### src/rtl/iobus_req_port.sv
// Fast-side I/O-bus requester: launches one IORDREQ/IOWRREQ per CPU cycle and tracks it via synchronized IOACT/IOBERR.
// Optional posted writes are enabled by defining IOBUS_POSTED_WRITE_EN.
module iobus_req_port #(
    parameter int SYNC_STAGES = 2
) (
    input  logic CLK,
    input  logic RES,
    input  logic CPU_REQ,
    input  logic CPU_WR,
    input  logic CPU_LDS,
    input  logic CPU_UDS,
    output logic CPU_ACK,
    output logic CPU_BERR,
    output logic WBERR,
    input  logic WBERR_CLR,
    output logic BUSY,
    output logic ALE0S,
    output logic IORDREQ,
    output logic IOWRREQ,
    output logic IOLDS,
    output logic IOUDS,
    input  logic IOACT,
    input  logic IOBERR
);

    typedef enum logic [1:0] {IDLE, REQ, ACT, DONE} state_t;

`ifdef IOBUS_POSTED_WRITE_EN
    localparam bit POSTED_EN = 1'b1;
`else
    localparam bit POSTED_EN = 1'b0;
`endif

    state_t state_reg, state_next;
    logic [SYNC_STAGES-1:0] act_sync_reg, berr_sync_reg;
    logic [2:0] settle_reg, settle_next;
    logic armed_reg, armed_next;
    logic ack_reg, ack_next;
    logic cpu_berr_reg, cpu_berr_next;
    logic wberr_reg, wberr_next;
    logic busy_reg, busy_next;
    logic ale_reg, ale_next;
    logic rdreq_reg, rdreq_next;
    logic wrreq_reg, wrreq_next;
    logic lds_reg, lds_next;
    logic uds_reg, uds_next;
    logic berracc_reg, berracc_next;
    logic posted_reg, posted_next;
    logic wberr_set;
    logic act_s, berr_s, settle_done;

    assign act_s  = act_sync_reg[SYNC_STAGES-1];
    assign berr_s = berr_sync_reg[SYNC_STAGES-1];
    // The chains restart empty after reset, so ACTs means nothing until they have refilled.
    assign settle_done = (settle_reg == 3'(SYNC_STAGES));

    always_comb begin
        state_next    = state_reg;
        armed_next    = armed_reg | ~CPU_REQ;
        ack_next      = 1'b0;
        cpu_berr_next = 1'b0;
        busy_next     = busy_reg;
        ale_next      = ale_reg;
        rdreq_next    = rdreq_reg;
        wrreq_next    = wrreq_reg;
        lds_next      = lds_reg;
        uds_next      = uds_reg;
        berracc_next  = berracc_reg;
        posted_next   = posted_reg;
        wberr_set     = 1'b0;
        settle_next   = settle_done ? settle_reg : settle_reg + 3'd1;
        case (state_reg)
            IDLE: begin
                if (CPU_REQ && armed_reg && !act_s && settle_done) begin
                    ale_next     = 1'b0;
                    lds_next     = CPU_LDS;
                    uds_next     = CPU_UDS;
                    rdreq_next   = ~CPU_WR;
                    wrreq_next   = CPU_WR;
                    busy_next    = 1'b1;
                    berracc_next = 1'b0;
                    posted_next  = POSTED_EN & CPU_WR;
                    ack_next     = POSTED_EN & CPU_WR;
                    state_next   = REQ;
                end
            end
            REQ: begin
                if (act_s) begin
                    rdreq_next = 1'b0;
                    wrreq_next = 1'b0;
                    state_next = ACT;
                end
            end
            ACT: begin
                berracc_next = berracc_reg | berr_s;
                if (!act_s) begin
                    state_next = DONE;
                end
            end
            DONE: begin
                ale_next   = 1'b1;
                busy_next  = 1'b0;
                state_next = IDLE;
                if (posted_reg) begin
                    wberr_set = berracc_reg | berr_s;
                end else begin
                    ack_next      = 1'b1;
                    cpu_berr_next = berracc_reg | berr_s;
                end
            end
            default: state_next = IDLE;
        endcase
        if (ack_next) begin
            armed_next = 1'b0;
        end
    end

`ifdef IOBUS_POSTED_WRITE_EN
    always_comb begin
        wberr_next = wberr_reg;
        if (WBERR_CLR) begin
            wberr_next = 1'b0;
        end else if (wberr_set) begin
            wberr_next = 1'b1;
        end
    end
`else
    logic unused_wberr;
    assign unused_wberr = WBERR_CLR | wberr_set | wberr_reg;
    always_comb begin
        wberr_next = 1'b0;
    end
`endif

    always_ff @(posedge CLK) begin
        if (RES) begin
            state_reg     <= IDLE;
            act_sync_reg  <= '0;
            berr_sync_reg <= '0;
            settle_reg    <= 3'd0;
            armed_reg     <= 1'b1;
            ack_reg       <= 1'b0;
            cpu_berr_reg  <= 1'b0;
            wberr_reg     <= 1'b0;
            busy_reg      <= 1'b0;
            ale_reg       <= 1'b1;
            rdreq_reg     <= 1'b0;
            wrreq_reg     <= 1'b0;
            lds_reg       <= 1'b0;
            uds_reg       <= 1'b0;
            berracc_reg   <= 1'b0;
            posted_reg    <= 1'b0;
        end else begin
            state_reg     <= state_next;
            act_sync_reg  <= {act_sync_reg[SYNC_STAGES-2:0], IOACT};
            berr_sync_reg <= {berr_sync_reg[SYNC_STAGES-2:0], IOBERR};
            settle_reg    <= settle_next;
            armed_reg     <= armed_next;
            ack_reg       <= ack_next;
            cpu_berr_reg  <= cpu_berr_next;
            wberr_reg     <= wberr_next;
            busy_reg      <= busy_next;
            ale_reg       <= ale_next;
            rdreq_reg     <= rdreq_next;
            wrreq_reg     <= wrreq_next;
            lds_reg       <= lds_next;
            uds_reg       <= uds_next;
            berracc_reg   <= berracc_next;
            posted_reg    <= posted_next;
        end
    end

    assign CPU_ACK  = ack_reg;
    assign CPU_BERR = cpu_berr_reg;
    assign WBERR    = wberr_reg;
    assign BUSY     = busy_reg;
    assign ALE0S    = ale_reg;
    assign IORDREQ  = rdreq_reg;
    assign IOWRREQ  = wrreq_reg;
    assign IOLDS    = lds_reg;
    assign IOUDS    = uds_reg;

endmodule

### config.mk
export PLATFORM = asap7
export DESIGN_NAME = iobus_req_port
export DESIGN_NICKNAME = d
export VERILOG_FILES = /design/src/rtl/iobus_req_port.sv
export SDC_FILE = /design/constraint.sdc
export NUM_CORES = 1
export LEC_CHECK = 0
export ABC_AREA = 1
export BUFFER_PORTS_ARGS = -buffer_cell BUFx2_ASAP7_75t_R
export CAP_MARGIN = 20
export CORE_ASPECT_RATIO = 0.7
export CORE_MARGIN = 0.75
export CORE_UTILIZATION = 50
export CORNER = TC
export DETAILED_ROUTE_END_ITERATION = 16
export PLACE_DENSITY = 0.8
export SLEW_MARGIN = 15
export SYNTH_ARGS = -nofsm -noshare
export SYNTH_HDL_FRONTEND = slang
export SYNTH_SLANG_ARGS = --single-unit
### constraint.sdc
# times in ps, capacitances in fF
create_clock -name CLK -period 475 [get_ports CLK]
set_input_delay 95 -clock CLK [delete_from_list [all_inputs] [get_ports CLK]]
set_output_delay 95 -clock CLK [all_outputs]
set_load 0.5 [all_outputs]
# --- Word level (Yosys, flattened, before mapping) ---
# Index checks and enable logic that the tools add are counted.
classes:
  reduce_logical: 14
  n_bitwise: 5
  mux: 16
  eq_ne: 7
  addsub: 1
ops:
  columns: ["cell", "n"]
  rows:
  - ["one-hot mux 1 bit (2 select lines)", 5]
  - ["one-hot mux 2 bit (4 select lines)", 1]
  - ["two-way mux 1 bit", 7]
  - ["two-way mux 2 bit", 3]
  - ["!= test 2 bit (second input constant)", 3]
  - ["AND reduction 2 bit", 3]
  - ["AND reduction 3 bit", 2]
  - ["nonzero test 2 bit", 3]
  - ["equality test 2 bit (second input constant)", 2]
  - ["adder 3 x 1 -> 3 bit (second input constant)", 1]
  - ["equality test 3 x 2 -> 1 bit (second input constant)", 1]
  - ["logical AND 1 bit", 3]
  - ["NOT 1 bit", 3]
  - ["equality test 2 x 1 -> 1 bit (second input constant)", 1]
  - ["zero test 2 bit", 1]
  - ["bitwise OR 1 bit", 2]
  - ["OR reduction 2 bit", 1]
  - ["zero test 1 bit", 1]
word_totals:
  out_inout_bits: 9
  in_bits: 9
  wordCells: 57
  ff_bits: 19

# --- Longest topological paths before layout ---
logic_depth:
  depth_word: 5
  ltp_mapped: 5
  depth_no_buf: 5

# --- Least setup slack after synthesis ---
# OpenSTA, ideal clock, no wires.
synth_path:
  kind: "input to register"
  from: "input CPU_REQ"
  to: "register berracc_reg"
  setup_time_ps: 20.0
  t_required_ps: 455.0
  path_buffers: 0
  path_slack_ps: 269.3
  t_arrival_ps: 185.7
  stages: 4
  cell_sequence: "NAND2x2 -> NOR2x2 -> NAND3x2 -> AND3x4"
synth_between:
  elab_chain_len: 5
synth_rtl:
  columns: ["item", "line", "rtl"]
  rows:
  - ["start, declared", "8", "input logic CPU_REQ,"]
  - ["logical AND 1 bit (3 in series)", "74", "if (CPU_REQ && armed_reg && !act_s && settle_done) begin"]
  - ["!= test 2 bit (no line)", null, null]
  - ["AND reduction 2 bit (no line)", null, null]
  - ["end signal, assigned", "168", "berracc_reg <= berracc_next;"]
  - ["end, declared", "47", "logic berracc_reg, berracc_next;"]
# No other way between the ends.
# A chain may end at the register's enable or synchronous reset.

# --- Worst setup path after layout ---
layout_path:
  from: "register busy_reg (netlist: BUSY)"
  to: "output BUSY"
layout_lines:
  columns: ["item", "line", "rtl"]
  rows:
  - ["start, declared", "41", "logic busy_reg, busy_next;"]
  - ["start signal, assigned", "162", "busy_reg <= busy_next;"]
  - ["end, declared", "16", "output logic BUSY,"]
# No word-level cell between the ends.

==> flow_summary.ini <==
[run_status]
status = completed

[global_routing]
grt_pass1_wl_um = 289
gr-total-overflow = 0
first_global_vias = 700
track_usage = 0.0584
grt_start_max_net_pins = 14

[worst_setup_path]
cp_slowest_stage_delay_ps = 62
path_delay_family = flip-flops
required_ps = 380
path_cells = INVx1 -> BUFx2
critPathMaxFanout = 2
arrival_ps = 141
end_kind = output port
worst-path-buf-inv = 2
criticalPathCategory = reg -> out
start_kind = flip-flop
cp_slowest_cell = DFFHQNx1

[clock_network]
worstSkewPairLatency_ps = 47
cts.sinks = 19
cts_buffers = 3
htreeDepth = 1
clkTransAtPathRegs_ps = 36
hold_buffers = 0
tritoncts = done
post_cts_resized = 0
cts_setup_buffers = 0
cts-root-buf = BUFx2
clock_path_buffers = 2

[sta]
tightest_slew_ps = 60.8
fin_crit_sh = 0.497
max_slew_margin = 0.810
final.setup_skew_ps = 4.07
fmax_mhz = 4240
period_minus_slack_ps = 236
setup-tns-final_ps = 0
rsz0062_at_grt = false
report.final.setup_viol = 0
hold_violations = 0
slew_violations = 0

[detailed_routing]
viasPerCell = 4.98
first_pass_iters = 2
postRouteAntennaNets = 0
drc = 0
vias = 667
dr.first_iter.drc_count = 17
wl_per_cell_um = 1.17
finalWirelength_um = 157

[pwr]
p_int_uw = 84.1
combPwrFrac = 0.129
clock_power_share = 0.392
swShare = 0.236
p_per_area_mw_per_mm2 = 7460
peakVddDrop_v = 0.00132
switching_power_uw = 26.0
leakagePower_nw = 13.0
p_seq_frac = 0.479

[run]
drv_cap = 0

[final_layout]
final_cell_mix = 19 x DFFHQNx1, 18 x BUFx2, 15 x INVx1
final_common_cell = DFFHQNx1
area_growth_pct = 18.6
drive_gt1_frac = 0.404
diodes = 0
largest_reg_flops = 3
fin_util = 0.614
nNetsFinal = 114

[synth]
synth_cell_types = 28
ys_ff_latch = 19
synth_area_um2 = 12.5
ys_warn_count = 1
syn_inst = 88
seq_area_frac_synth = 0.445
syn_nets = 97
avgSynthCellArea_um2 = 0.141

[placed_design]
gp_congestion = 0.513
place.port_buffers = 15
hpwlAfterDp_um = 123

[die]
io_pins = 18
core-area_um2 = 24.1
die_h_um = 5.68
row_count = 15
die_width_um = 7.46
start_util = 0.518
die_area_um2 = 42.4

[worst_hold_path]
min_path_type = reg -> reg
-- power by group through the flow --
stage | Combinational [mW] | Clock [mW] | Sequential (mW)
global placement | 0.0141 | 0 | 0.0548
global route | 0.0151 | 0.0451 | 0.0529
detailed placement | 0.0143 | 0 | 0.0549
CTS | 0.0144 | 0.0438 | 0.0527
floorplan | 0.0120 | 0 | 0.0547
finish | 0.0142 | 0.0432 | 0.0527
-- path summary, 6_finish.rpt --
| path | from | to | slack [ps] | cells after the start |
|---|---|---|---|---|
| worst max-delay path | BUSY | BUSY | 239 | 2 |
| worst max register to register | settle_reg[0] | berracc_reg | 274 | 4 |
| worst min-delay path | act_sync_reg[0] | act_sync_reg[1] | 48 | 1 |
| worst min register to register | act_sync_reg[0] | act_sync_reg[1] | 48 | 1 |
-- layer usage --
metal,vias up,track usage,wire length (µm)
M1,297,-,-
M2,336,0.113,69
M3,24,0.108,69
M4,10,0.0368,12
M5,0,0.0315,5
M6,0,0,0
M7,-,0,0
-- synthesized netlist by cell type (all sizes together) --
| cell | number | area, µm² |
|---|---|---|
| NOR3 | 1 | 0.292 |
| NOR2 | 12 | 1.28 |
| OA21 | 4 | 0.408 |
| AO21 | 3 | 0.262 |
| OAI22 | 1 | 0.146 |
| NAND2 | 2 | 0.233 |
| INV | 19 | 0.933 |
| AND3 | 5 | 0.569 |
| DFFHQN | 19 | 5.54 |
| TIELO | 1 | 0.0437 |
| NAND3 | 4 | 0.773 |
| OAI21 | 4 | 0.467 |
| AOI21 | 2 | 0.233 |
| OR3 | 1 | 0.0875 |
| AND2 | 6 | 0.700 |
| AOI211 | 1 | 0.175 |
| BUF | 3 | 0.306 |
-- stage by stage --
step	instances	total power [mW]	hold WS [ps]	worst slack [ps]	cell area (µm²)
2_1_floorplan	88	0.0667	48.4	269	12.5
3_3_place_gp	130	0.0689	49.4	236	14.1
3_5_place_dp	130	0.0691	49.4	233	14.1
4_1_cts	134	0.111	48.4	238	14.8
5_1_grt	134	0.113	50.3	231	14.8
6_report	134	0.110	48.2	239	14.8
-- worst reg2reg max path: stages, from the launching register on --
cell and delay, ps:
DFFHQNx1 79, INVx4 19, NOR3x2 19, NAND3x2 35, AND3x4 37
-- cell type report --
type                            instances  area [µm²]
Tie cell                                1      0.0437
Inverter                               19       0.933
Tap cell                               30       0.875
Fill cell                             119        9.29
Multi-Input combinational cell         46        5.63
Clock buffer                            4       0.656
Timing Repair Buffer                   15        1.09
Sequential cell                        19        5.54
-- logic make-up after synthesis --
kind of cell | Yosys count | share of synthesized area
AND/OR/NAND/NOR | 31 | 0.316
buffers and inverters | 22 | 0.0995
flip-flops | 19 | 0.445
AO/OA/AOI/OAI | 15 | 0.136
other | 1 | 0.00351
Note: power is estimated with default switching activity, not from simulation.
